$ cat config.mk
export PLATFORM = ihp-sg13g2
export DESIGN_NAME = s2_pack
export DESIGN_NICKNAME = d
export VERILOG_FILES = /design/src/rtl/s2_pack.sv
export SDC_FILE = /design/constraint.sdc
export NUM_CORES = 1
export LEC_CHECK = 0
export BUFFER_PORTS_ARGS = -buffer_cell sg13g2_buf_2
export CORE_MARGIN = 25
export CORE_UTILIZATION = 51
export DETAILED_ROUTE_END_ITERATION = 16
export HOLD_SLACK_MARGIN = 0.08
export PLACE_DENSITY = 0.91
export SKIP_LAST_GASP = 1
export SYNTH_ARGS = -nofsm -noshare
export SYNTH_HDL_FRONTEND = slang
export SYNTH_SLANG_ARGS = --single-unit
export TNS_END_PERCENT = 30
$ cat constraint.sdc
create_clock -name clk_i -period 1.07 [get_ports clk_i]
set_input_delay 0.214 -clock clk_i [delete_from_list [all_inputs] [get_ports clk_i]]
set_output_delay 0.214 -clock clk_i [all_outputs]
set_load 0.03 [all_outputs]
$ cat src/rtl/s2_pack.sv
// Byte-to-word assembler: two W-bit bytes under pl_i form one 2W-bit word in a valid/accept slot.
// Word appears one edge after its 2nd byte; prdy_o drops only while a byte is held and the slot is full and not being accepted.
module s2_pack #(
    parameter int W         = 8,
    parameter bit MSB_FIRST = 1'b1
) (
    input  logic           clk_i,
    input  logic           reset_i,
    input  logic           pl_i,
    input  logic           clr_i,
    input  logic [W-1:0]   di_i,
    output logic           prdy_o,
    output logic [2*W-1:0] do_o,
    output logic           dov_o,
    input  logic           dor_i,
    output logic           ovf_o
);

    typedef enum logic {IDLE, HALF} state_t;

    state_t         state_q, state_d;
    logic [W-1:0]   hold_q, hold_d;
    logic [2*W-1:0] do_q, do_d;
    logic           dov_q, dov_d;
    logic           ovf_q, ovf_d;

    // Slot frees and refills on the same edge, so accept lets the next word in.
    assign prdy_o = (state_q == IDLE) || !dov_q || dor_i;

    always_comb begin
        state_d = state_q;
        hold_d  = hold_q;
        do_d    = do_q;
        dov_d   = dov_q;
        ovf_d   = ovf_q;

        if (dov_q && dor_i) begin
            dov_d = 1'b0;
        end

        if (clr_i) begin
            state_d = IDLE;
            hold_d  = '0;
            ovf_d   = 1'b0;
        end else if (pl_i && !prdy_o) begin
            ovf_d = 1'b1;
        end else if (pl_i) begin
            if (state_q == IDLE) begin
                hold_d  = di_i;
                state_d = HALF;
            end else begin
                if (MSB_FIRST) begin
                    do_d = {hold_q, di_i};
                end else begin
                    do_d = {di_i, hold_q};
                end
                dov_d   = 1'b1;
                state_d = IDLE;
            end
        end
    end

    always_ff @(posedge clk_i or negedge reset_i) begin
        if (!reset_i) begin
            state_q <= IDLE;
            hold_q  <= '0;
            do_q    <= '0;
            dov_q   <= 1'b0;
            ovf_q   <= 1'b0;
        end else begin
            state_q <= state_d;
            hold_q  <= hold_d;
            do_q    <= do_d;
            dov_q   <= dov_d;
            ovf_q   <= ovf_d;
        end
    end

    assign do_o  = do_q;
    assign dov_o = dov_q;
    assign ovf_o = ovf_q;

endmodule

After elaboration in Yosys (flattened, before gate mapping)
Index checks and enable logic that the tools add are counted.
{"block": "word_totals", "reg_bits": 27, "latchBits": 0, "ramBits": 0, "mem_bits_ro": 0, "in_bits": 13, "out_inout_bits": 19, "wordCells": 36, "n_memories": 0}
{"block": "op_classes", "addsub": 0, "multipliers": 0, "div": 0, "n_lt_le_gt_ge": 0, "n_eq_ne": 2, "shifts": 0, "n_mux": 15, "bitwise_logic": 3, "reduce_logical": 11}
{"op": "$mux 8", "count": 4}
{"op": "$mux 1", "count": 11}
{"op": "$ne 2x2->1 const B", "count": 2}
{"op": "$reduce_and 4->1", "count": 1}
{"op": "$reduce_bool 2->1", "count": 2}
{"op": "$not 1->1", "count": 3}
{"op": "$reduce_and 3->1", "count": 1}
{"op": "$logic_and 1x1->1", "count": 2}
{"op": "$logic_not 1->1", "count": 2}
{"op": "$logic_or 1x1->1", "count": 2}
{"op": "$reduce_and 2->1", "count": 1}

Depth between registers and ports, before layout
Gate-level depths: netlist of run 1.
{"block": "logic_depth", "ltp_word": 7, "depth_mapped": 4, "depth_no_buf": 3}

Least setup slack after synthesis of run 1
Ideal clock, no wire load.
{"block": "synth_path", "path_kind": "register to register", "startpoint": "register dov_q (netlist: dov_o)", "endpoint": "register do_q[10] (netlist: do_o[10])", "setup_ns": 0.122, "arrival_ns": 0.914, "t_required_ns": 0.948, "path_slack_ns": 0.034, "path_stages_with_launch": 5, "path_buffers": 1, "synth_period_minus_slack_ns": 1.036, "path_cell_list": "dfrbpq_1 -> nor2b_2 -> nor3_2 -> buf_8 -> mux2_1"}
{"block": "synth_between", "elab_chain_len": 7}
{"item": "start, declared", "line_no": "24", "text": "logic dov_q, dov_d;"}
{"item": "start signal, assigned", "line_no": "74", "text": "dov_q <= dov_d;"}
{"item": "$logic_not 1->1", "line_no": "28", "text": "assign prdy_o = (state_q == IDLE) || !dov_q || dor_i;"}
{"item": "$logic_or 1x1->1 (2 in series)", "line_no": "28"}
{"item": "$logic_not 1->1", "line_no": "45", "text": "end else if (pl_i && !prdy_o) begin"}
{"item": "$logic_and 1x1->1", "line_no": "45"}
{"item": "$not 1->1 (no line)"}
{"item": "$reduce_and 4->1 (no line)"}
{"item": "end signal, assigned", "line_no": "73", "text": "do_q <= do_d;"}
{"item": "end, declared", "line_no": "23", "text": "logic [2*W-1:0] do_q, do_d;"}
No other way between the ends.
A chain may end at the register's enable or synchronous reset.

Worst setup path after layout of run 1
{"block": "layout_path", "startpoint": "register state_q", "endpoint": "register do_q[2] (netlist: do_o[2])"}
{"block": "layout_between", "elab_chain_len": 7}
{"item": "start, declared", "line_no": "21", "text": "state_t state_q, state_d;"}
{"item": "start signal, assigned", "line_no": "71", "text": "state_q <= state_d;"}
{"item": "$not 1->1"}
{"item": "$logic_or 1x1->1 (2 in series)", "line_no": "28"}
{"item": "$logic_not 1->1", "line_no": "45"}
{"item": "$logic_and 1x1->1", "line_no": "45"}
{"item": "$not 1->1 (no line)"}
{"item": "$reduce_and 4->1 (no line) (*)"}
Mark *: on every way between the ends. The rest lies on a longest branch, timed or not.

==> metrics.md, run 1 <==
| Metric | Value |
|---|---|
| Count of cell types in the netlist | 17 |
| Synthesized area | 0.00197 mm² |
| Gr usage total | 4.19% |
| Max-fanout violation count | 0 |
| Top Metal Used | Metal4 |
| Clk slew on worst S/H paths | 0.08 ns |
| Min-Delay Path Depth | 2 |
| Worst hold start | clr_i |
| Psw | 455 µW |
| Mean post-synth cell area | 23.7 µm² |
| Largest family of logic cells by synthesized area | multiplexers |
| Largest net degree at the start of global routing | 9 |
| Crit path from | state_q |
| Drt pass-1 iters | 4 |
| CTS Hold Buffers Added | 0 |
| Top-count cell post-synth | dfrbpq_1 |
| Largest stage delay, worst path | 0.25 ns |
| Post-synth top area share | 67.1% |
| Iter 0 DRT Violations | 63 |
| Status | completed |
| Max Slew Vio Count | 0 |
| Congestion Overflow GR | 0 |
| Simple-gate portion of the synthesized area | 10.9% |
| Net count, final | 139 |
| Initial antenna violation count | 0 |
| # resized after CTS | 0 |
| I/O Pins | 32 |
| # rows | 16 |
| First-pass GRT wire length | 5490 µm |
| CTS Buffer Depth | 2 |
| Category of the most critical setup path | reg -> reg |
| Endpoints failing hold | 0 |
| Metal2 Routed Length | 2010 µm |
| Final worst slack | 0.0923 ns |
| Root buf cell | buf_2 |
| Post-synthesis sequential area ratio | 67.1% |
| Worst-margin pin slew | 0.343 ns |
| Setup Viol. Count Final | 0 |
| Clock Sinks | 27 |
| Full die area | 0.0126 mm² |
| I/O Buffers | 31 |
| Mux cell area share after synthesis | 15.3% |
| R2r startpoint | state_q |
| Share of layout cells above drive strength 1 | 36.8% |
| Synth Instances | 83 |
| Via/cell ratio | 5.63 |
| Worst VDD drop | 6520 µV |
| Synth area leaders | dfrbpq_1 (67%), mux2_1 (9.2%), nand2_1 (6.3%) |
| Post-synth top cells | dfrbpq_1 (27), nand2_1 (17), mux2_1 (10) |
| Crit start category | flop |
| Ant diodes | 0 |
| Power Internal | 1800 µW |
| Clock network fraction of total power | 12.7% |
| Final period utilization | 91.4% |
| CTS tree | done |
| # Max-Cap Violations | 0 |
| Final GP Congestion | 0.522 |
| Cell taking the most area after synthesis | dfrbpq_1 |
| Metal4 wire length | 23 µm |
| Post-DR wirelength/cell | 28.8 µm |
| CTS Buf Count | 5 |
| Leakage power | 0.0992 µW |
| Layout area overhead | 18.0% |
| Final setup TNS | 0 ns |
| Synthesis Warnings | 1 |
| Xor/xnor cell area share of the yosys netlist | 0% |
| Die height | 112 µm |
| Reg power frac | 70.4% |
| Slew HR | 86.3% |
| Starting density of the core | 53.0% |
| Worst Hold Class | in -> reg |
| Crit-path cells | nand2_2, nor3_2, buf_1, mux2_2 |
| PD cells | 970 mW/mm² |
| Htree depth | 2 |
| DR DRC count | 0 |
| Gate power share | 16.9% |
| DP HPWL | 3010 µm |
| Worst skew pair latency | 0.20 ns |
| Slowest CP cell | dfrbpq_1 |
| Routed Antenna Nets | 0 |
| Post-Syn Nets | 96 |
| Fmax | 1020 MHz |
| Die Width | 112 µm |
| Vias in the first global route | 792 |
| Dpl ws | 0.0574 ns |
| R2R setup slack | 0.09 ns |
| Synth Register Bits | 27 |
| Worst path required time | 1.16 ns |
| Critical Path Fanout Max | 6 |
| Element type at the critical path end | flop |
| Final critical-path required period | 0.978 ns |
| Total power | 2260 µW |
| Compound-Gate Fraction of Synth Area | 4.60% |
| Metal3 routed WL | 1570 µm |
| Core Region | 0.00372 mm² |
| R2r worst-path depth | 4 |
| Crit path DAT | 1.07 ns |
| Clock skew | 0.00785 ns |
| DR vias | 704 |
| Switching share of power | 20.2% |
| RSZ-0062 raised after global routing | no |
| Setup bufs post-CTS | 0 |
| Final wirelength | 3600 µm |
| Top FF cell, synth | dfrbpq_1 |
| Tap cells | 0 |
[routing by layer]
| layer | GRT usage, % | vias to the layer above |
|---|---|---|
| Metal4 | 0 | 0 |
| Metal3 | 6.52 | 8 |
| Metal5 | 0 | - |
| Metal1 | - | 389 |
| Metal2 | 10.7 | 307 |
[stage by stage]
| stage | utilization, % | cells | area, µm² | hold slack (ns) |
|---|---|---|---|---|
| 4_1_cts | 62.5 | 125 | 2320 | 0.149 |
| 5_1_grt | 62.5 | 125 | 2320 | 0.147 |
| 3_5_place_dp | 61.2 | 119 | 2270 | 0.291 |
| 6_report | 62.5 | 125 | 2320 | 0.150 |
| 2_1_floorplan | - | 83 | 1970 | 0.278 |
| 3_3_place_gp | 61.2 | 119 | 2270 | 0.288 |
[critical path: cells and delay by family, from the launching register on]
kind	cells	cell delay [ns]
buffers and inverters	1	0.17
and+or+nand+nor	2	0.23
muxes	1	0.21
DFF	1	0.25
[power by group through the flow]
| stage | combinational [µW] | sequential (µW) | clock [µW] |
|---|---|---|---|
| after global routing | 409 | 1600 | 325 |
| after global placement | 378 | 1610 | 0 |
| after floorplan | 112 | 1720 | 0 |
| after CTS | 389 | 1590 | 292 |
| final | 381 | 1590 | 286 |
| after detailed placement | 389 | 1620 | 0 |
[cell type report]
| class | count | area [µm²] |
|---|---|---|
| clock buffer | 5 | 45.4 |
| clock inverter | 1 | 5.44 |
| fill | 185 | 1390 |
| inverter | 2 | 10.9 |
| multi-input combinational | 52 | 606 |
| sequential | 27 | 1320 |
| timing repair buffer | 38 | 334 |
[cell usage in the layout (no fill, tap or decap)]
cell type / n
nor3_1: 1
nor2_1: 2
mux2_2: 6
nand3_1: 1
o21ai_1: 1
nor2b_2: 1
nor2b_1: 1
nand2b_1: 1
mux2_1: 10
buf_2: 37
inv_1: 3
nor3_2: 1
dfrbpq_1: 27
buf_1: 6
a21oi_1: 9
nand2_1: 17
nand2_2: 1
[path summary, 6_finish.rpt]
kind,endpoint
worst max-delay path,do_o[2]
worst min register to register,ovf_o
worst min-delay path,hold_q[5]
worst max register to register,do_o[2]
max in group asynchronous,do_o[1]
min in group asynchronous,hold_q[3]
[flip-flops by register name (all words and copies together) (netlist names)]
signal,count
ovf_o,1
dov_o,1
do_o,16
state_q,1
hold_q,8
[kinds of logic (layout without fill, tap and decap cells)]
logic type             after synthesis  in the layout
AO/OA/AOI/OAI                       10             10
buffers and inverters                4             46
flip-flops                          27             27
multiplexers                        16             16
AND/OR/NAND/NOR                     26             26
No activity file was read; power rests on OpenSTA's default activity.
==> run 2: changes to the inputs <==
--- a/config.mk
+++ b/config.mk
@@ -6,11 +6,12 @@
 export NUM_CORES = 1
 export LEC_CHECK = 0
 export BUFFER_PORTS_ARGS = -buffer_cell sg13g2_buf_2
-export CORE_MARGIN = 25
-export CORE_UTILIZATION = 51
+export CORE_AREA = 25 25 88 91
+export CTS_BUF_LIST = sg13g2_buf_8
 export DETAILED_ROUTE_END_ITERATION = 16
+export DIE_AREA = 0 0 113 116
 export HOLD_SLACK_MARGIN = 0.08
-export PLACE_DENSITY = 0.91
+export PLACE_DENSITY = 0.9
 export SKIP_LAST_GASP = 1
 export SYNTH_ARGS = -nofsm -noshare
 export SYNTH_HDL_FRONTEND = slang
==> metrics.md, run 2 (synthesized netlist as in run 1, its figures left out) <==
| Metric | Value |
|---|---|
| Status | completed (unchanged) |
| Most frequent cells in the layout | buf_2 (32), dfrbpq_1 (27), nand2_1 (17) (was buf_2 (37), dfrbpq_1 (27), nand2_1 (17)) |
| Worst VDD drop | 8510 µV (was 6520 µV) |
| Max Slew Vio Count | 0 (unchanged) |
| Fmax | 1070 MHz (was 1020 MHz) |
| Gr usage total | 4.18% (was 4.19%) |
| Leakage power | 0.115 µW (was 0.0992 µW) |
| Multi-input gate area | 606 µm² (unchanged) |
| Largest net degree at the start of global routing | 9 (unchanged) |
| Root buf cell | buf_8 (was buf_2) |
| Routed Antenna Nets | 0 (unchanged) |
| Setup Viol. Count Final | 0 (unchanged) |
| # rows | 17 (was 16) |
| Final period utilization | 87.2% (was 91.4%) |
| Metal2 Routed Length | 1920 µm (was 2010 µm) |
| Htree depth | 2 (unchanged) |
| I/O Pins | 32 (unchanged) |
| Metal3 routed WL | 1600 µm (was 1570 µm) |
| Clock Sinks | 27 (unchanged) |
| Worst-margin pin slew | 0.331 ns (was 0.343 ns) |
| Final GP Congestion | 0.514 (was 0.522) |
| CTS tree | done (unchanged) |
| Iter 0 DRT Violations | 61 (was 63) |
| Most common cell after layout, fill and taps aside | buf_2 (unchanged) |
| Worst Hold Class | in -> reg (unchanged) |
| Clock skew | 0.00360 ns (was 0.00785 ns) |
| Setup bufs post-CTS | 0 (unchanged) |
| RSZ-0062 raised after global routing | no (unchanged) |
| Fillers | 212 (was 185) |
| Net count, final | 140 (was 139) |
| I/O Buffers | 31 (unchanged) |
| Crit path DAT | 0.96 ns (was 1.07 ns) |
| Initial antenna violation count | 0 (unchanged) |
| PD cells | 1070 mW/mm² (was 970 mW/mm²) |
| Category of the most critical setup path | reg -> reg (unchanged) |
| Ant diodes | 0 (unchanged) |
| Slew HR | 86.8% (was 86.3%) |
| Clk slew on worst S/H paths | 0.03 ns (was 0.08 ns) |
| Critical Path Fanout Max | 8 (was 6) |
| Crit start category | flop (unchanged) |
| First-pass GRT wire length | 5710 µm (was 5490 µm) |
| Element type at the critical path end | flop (unchanged) |
| CTS Hold Buffers Added | 0 (unchanged) |
| Worst skew pair latency | 0.14 ns (was 0.20 ns) |
| Die height | 116 µm (was 112 µm) |
| Drt pass-1 iters | 4 (unchanged) |
| Die Width | 113 µm (was 112 µm) |
| Full die area | 0.0131 mm² (was 0.0126 mm²) |
| Max reg flops | 16 (unchanged) |
| Share of layout cells above drive strength 1 | 36.5% (was 36.8%) |
| Post-DR wirelength/cell | 28.8 µm (about the same) |
| # Max-Cap Violations | 0 (unchanged) |
| Seq. cell area | 0.00132 mm² (unchanged) |
| Layout area overhead | 22.0% (was 18.0%) |
| Final critical-path required period | 0.933 ns (was 0.978 ns) |
| Core Region | 0.00401 mm² (was 0.00372 mm²) |
| DR vias | 742 (was 704) |
| CTS Buffer Depth | 2 (unchanged) |
| Final wirelength | 3630 µm (was 3600 µm) |
| Vias in the first global route | 762 (was 792) |
| Endpoints failing hold | 0 (unchanged) |
| Tap cells | 0 (unchanged) |
| Final core utilization | 60.0% (was 62.5%) |
| Hold_ws | 0.236 ns (was 0.150 ns) |
| Worst path required time | 1.09 ns (was 1.16 ns) |
| Metal4 wire length | 106 µm (was 23 µm) |
| Final setup TNS | 0 ns (unchanged) |
| Total power | 2570 µW (was 2260 µW) |
| CTS Buf Count | 5 (unchanged) |
| DP HPWL | 2920 µm (was 3010 µm) |
| Congestion Overflow GR | 0 (unchanged) |
| Via/cell ratio | 5.89 (was 5.63) |
| Starting density of the core | 49.1% (was 53.0%) |
| DR DRC count | 0 (unchanged) |
| # resized after CTS | 0 (unchanged) |
| Max-fanout violation count | 0 (unchanged) |
-- run 2: cell count changes in the layout (fill, tap and decap cells not counted), sizes merged --
cell / previous run / this run
buf: 43 / 44
-- run 2: layout make-up --
| class | instances | share of cell area [%] |
|---|---|---|
| multi-input combinational | 52 | 25.2 |
| clock buffer | 5 | 4.91 |
| timing repair buffer | 39 | 14.2 |
| sequential | 27 | 55.0 |
| clock inverter | 1 | 0.226 |
| inverter | 2 | 0.453 |
-- run 2: path summary, 6_finish.rpt --
path	startpoint	slack [ns]	end	cells past startpoint
max in group asynchronous	reset_i	0.50	do_o[0]	2
worst min register to register	ovf_o	0.29	ovf_o	2
worst max register to register	state_q	0.14	do_o[1]	4
min in group asynchronous	reset_i	0.29	do_o[9]	1
worst min-delay path	clr_i	0.24	hold_q[5]	2
worst max-delay path	state_q	0.14	do_o[1]	4
-- run 2: metal layers --
metal	vias up	part of all wire, %	track usage, %
Metal4	0	2.9	0
Metal1	392	-	-
Metal3	23	44	6.19
Metal2	327	53	11.0
Metal5	-	0	0
-- run 2: worst max-delay path, cell delays in order (launching register included) --
cell and delay [ns]:
dfrbpq_1 0.23, nand2_2 0.09, nor3_2 0.11, buf_2 0.18
mux2_2 0.21
-- run 2: through the flow --
| stage | instance area (µm²) | std cells | setup slack [ns] |
|---|---|---|---|
| after floorplan | 1970 | 83 | 0.0339 |
| after global placement | 2280 | 120 | 0.121 |
| after detailed placement | 2280 | 120 | 0.0836 |
| after CTS | 2400 | 126 | 0.132 |
| after global routing | 2400 | 126 | 0.0621 |
| final | 2400 | 126 | 0.137 |
-- run 2: report_power, final --
part	internal [µW]	switching, µW
Combinational	164	217
Clock	348	231
Sequential	1560	53.3
==> run 3: changes to the inputs <==
==> constraint.sdc (replaced) <==
create_clock -name clk_i -period 1 [get_ports clk_i]
set_input_delay 0.2 -clock clk_i [delete_from_list [all_inputs] [get_ports clk_i]]
set_output_delay 0.2 -clock clk_i [all_outputs]
set_load 0.03 [all_outputs]
==> metrics.md, run 3 (synthesized netlist as in run 1, its figures left out) <==
| Metric | Value |
|---|---|
| Status | completed (unchanged) |
| Worst skew pair latency | 0.14 ns (about the same) |
| Starting density of the core | 49.1% (unchanged) |
| Category of the most critical setup path | reg -> out (was reg -> reg) |
| Element type at the critical path end | output pin (was flop) |
| Post-DR wirelength/cell | 29.6 µm (was 28.8 µm) |
| R2R setup slack | 0.05 ns (was 0.14 ns) |
| Initial antenna violation count | 0 (unchanged) |
| Ant diodes | 0 (unchanged) |
| Worst hold start | clr_i (unchanged) |
| Tap cells | 0 (unchanged) |
| R2r worst-path depth | 4 (unchanged) |
| Crit start category | flop (unchanged) |
| DP HPWL | 3220 µm (was 2920 µm) |
| Vias in the first global route | 826 (was 762) |
| Gr usage total | 4.36% (was 4.18%) |
| Dpl ws | 0.00487 ns (was 0.0836 ns) |
| # Max-Cap Violations | 0 (unchanged) |
| Largest net degree at the start of global routing | 9 (unchanged) |
| Slowest CP cell | dfrbpq_2 (was dfrbpq_1) |
| Setup Viol. Count Final | 0 (unchanged) |
| Via/cell ratio | 5.78 (was 5.89) |
| CTS Buffer Depth | 2 (unchanged) |
| CTS Buf Count | 5 (unchanged) |
| Final GP Congestion | 0.520 (was 0.514) |
| Htree depth | 2 (unchanged) |
| Die height | 116 µm (unchanged) |
| Hold_ws | 0.230 ns (was 0.236 ns) |
| Min-Delay Path Depth | 2 (unchanged) |
| CTS Hold Buffers Added | 0 (unchanged) |
| DR DRC count | 0 (unchanged) |
| Final core utilization | 60.8% (was 60.0%) |
| Clk slew on worst S/H paths | 0.03 ns (about the same) |
| Final wirelength | 3850 µm (was 3630 µm) |
| Fillers | 187 (was 212) |
| Slew HR | 91.9% (was 86.8%) |
| Worst path required time | 0.80 ns (was 1.09 ns) |
| Iter 0 DRT Violations | 71 (was 61) |
| First-pass GRT wire length | 5970 µm (was 5710 µm) |
| Most common cell after layout, fill and taps aside | buf_2 (unchanged) |
| Crit Reg-Reg Endpoint | do_o[4] (was do_o[1]) |
| Clock Sinks | 27 (unchanged) |
| Worst VDD drop | 6060 µV (was 8510 µV) |
| Final critical-path required period | 0.970 ns |
| I/O Buffers | 31 (unchanged) |
| R2r startpoint | state_q (unchanged) |
| DP Area | 0.00230 mm² (was 0.00228 mm²) |
| Max reg flops | 16 (unchanged) |
| Most frequent cells in the layout | buf_2 (35), dfrbpq_1 (26), nand2_1 (17) (was buf_2 (32), dfrbpq_1 (27), nand2_1 (17)) |
| Leakage power | 0.116 µW (was 0.115 µW) |
| DR vias | 751 (was 742) |
| RSZ-0062 raised after global routing | yes (was no) |
| Crit path buffers/inverters | 2 (was 1) |
| Die Width | 113 µm (unchanged) |
| Net count, final | 142 (was 140) |
| Cell family with most CP delay | buffers and inverters (was flip-flops) |
| Final period utilization | 97.0% |
| Multi-input gate area | 606 µm² (unchanged) |
| Crit-path cells | nor2b_2, buf_1, nand2_1, buf_2 (was nand2_2, nor3_2, buf_2, mux2_2) |
| Congestion Overflow GR | 0 (unchanged) |
| Worst-margin pin slew | 0.204 ns (was 0.331 ns) |
| Layout area overhead | 23.7% (was 22.0%) |
| Full die area | 0.0131 mm² (unchanged) |
| Core Region | 0.00401 mm² (unchanged) |
| CTS tree | done (unchanged) |
| Seq. cell area | 0.00132 mm² (about the same) |
| Share of layout cells above drive strength 1 | 38.5% (was 36.5%) |
| PD cells | 1140 mW/mm² (was 1070 mW/mm²) |
| Clock skew | 0.00398 ns (was 0.00360 ns) |
| Endpoints failing hold | 0 (unchanged) |
| Max-fanout violation count | 0 (unchanged) |
| Crit path DAT | 0.77 ns (was 0.96 ns) |
| Max Slew Vio Count | 0 (unchanged) |
| Worst hold endpoint | hold_q[6] (was hold_q[5]) |
| Drt pass-1 iters | 4 (unchanged) |
| Root buf cell | buf_8 (unchanged) |
| Fmax | 1030 MHz |
| Worst Hold Class | in -> reg (unchanged) |
| # rows | 17 (unchanged) |
| Final worst slack | 0.0301 ns (was 0.137 ns) |
| Largest stage delay, worst path | 0.18 ns (was 0.23 ns) |
| Critical Path Fanout Max | 4 (was 8) |
| Routed Antenna Nets | 0 (unchanged) |
| Final Cell Area | 0.00244 mm² (was 0.00240 mm²) |
| I/O Pins | 32 (unchanged) |
[run 3: cell types whose count changed in the layout (fill, tap and decap cells not counted)]
cell and delta:
dfrbpq_2 +1, buf_2 +3, buf_1 -1, dfrbpq_1 -1, inv_1 +2
[run 3: per-stage QoR]
step | cells | total power [µW] | TNS (ns)
3_3_place_gp | 122 | 2140 | 0
2_1_floorplan | 83 | 1960 | -0.0143
5_1_grt | 130 | 2870 | -0.0927
3_5_place_dp | 122 | 2160 | 0
6_report | 130 | 2770 | 0
4_1_cts | 130 | 2790 | 0
[run 3: area by class of cell]
cell class	instances	area share [%]
clock buffers	5	4.84
inverters	2	0.447
repair buffers	41	14.8
clock inverters	3	0.670
multi-input cells	52	24.9
flip-flops and latches	27	54.4
[run 3: worst max-delay path by stage]
stage                from       end  slack, ns  cells past startpoint
finish              dov_o    prdy_o       0.03                      4
global route        dov_o    prdy_o      -0.03                      4
CTS                 dov_o    prdy_o       0.03                      4
detailed placement   pl_i  do_o[13]      0.005                      5
global placement     pl_i   do_o[7]       0.05                      5
floorplan           dov_o  do_o[10]     -0.001                      4
[run 3: where the power goes]
group	internal, µW	switching [µW]
logic	179	238
clock network	378	255
registers	1660	56.2
[run 3: what timing repair did]
item,CTS,global route
gates resized for setup,0,1
setup endpoints to repair,0,12
setup buffers,0,0
[run 3: per-layer routing]
metal | vias to the layer above | global-route usage [%] | wire, µm | part of all wire [%]
Metal3 | 10 | 5.66 | 1370 | 36
Metal2 | 345 | 12.5 | 2420 | 63
Metal5 | - | 0 | 0 | 0
Metal1 | 396 | - | - | -
Metal4 | 0 | 0 | 59 | 1.5
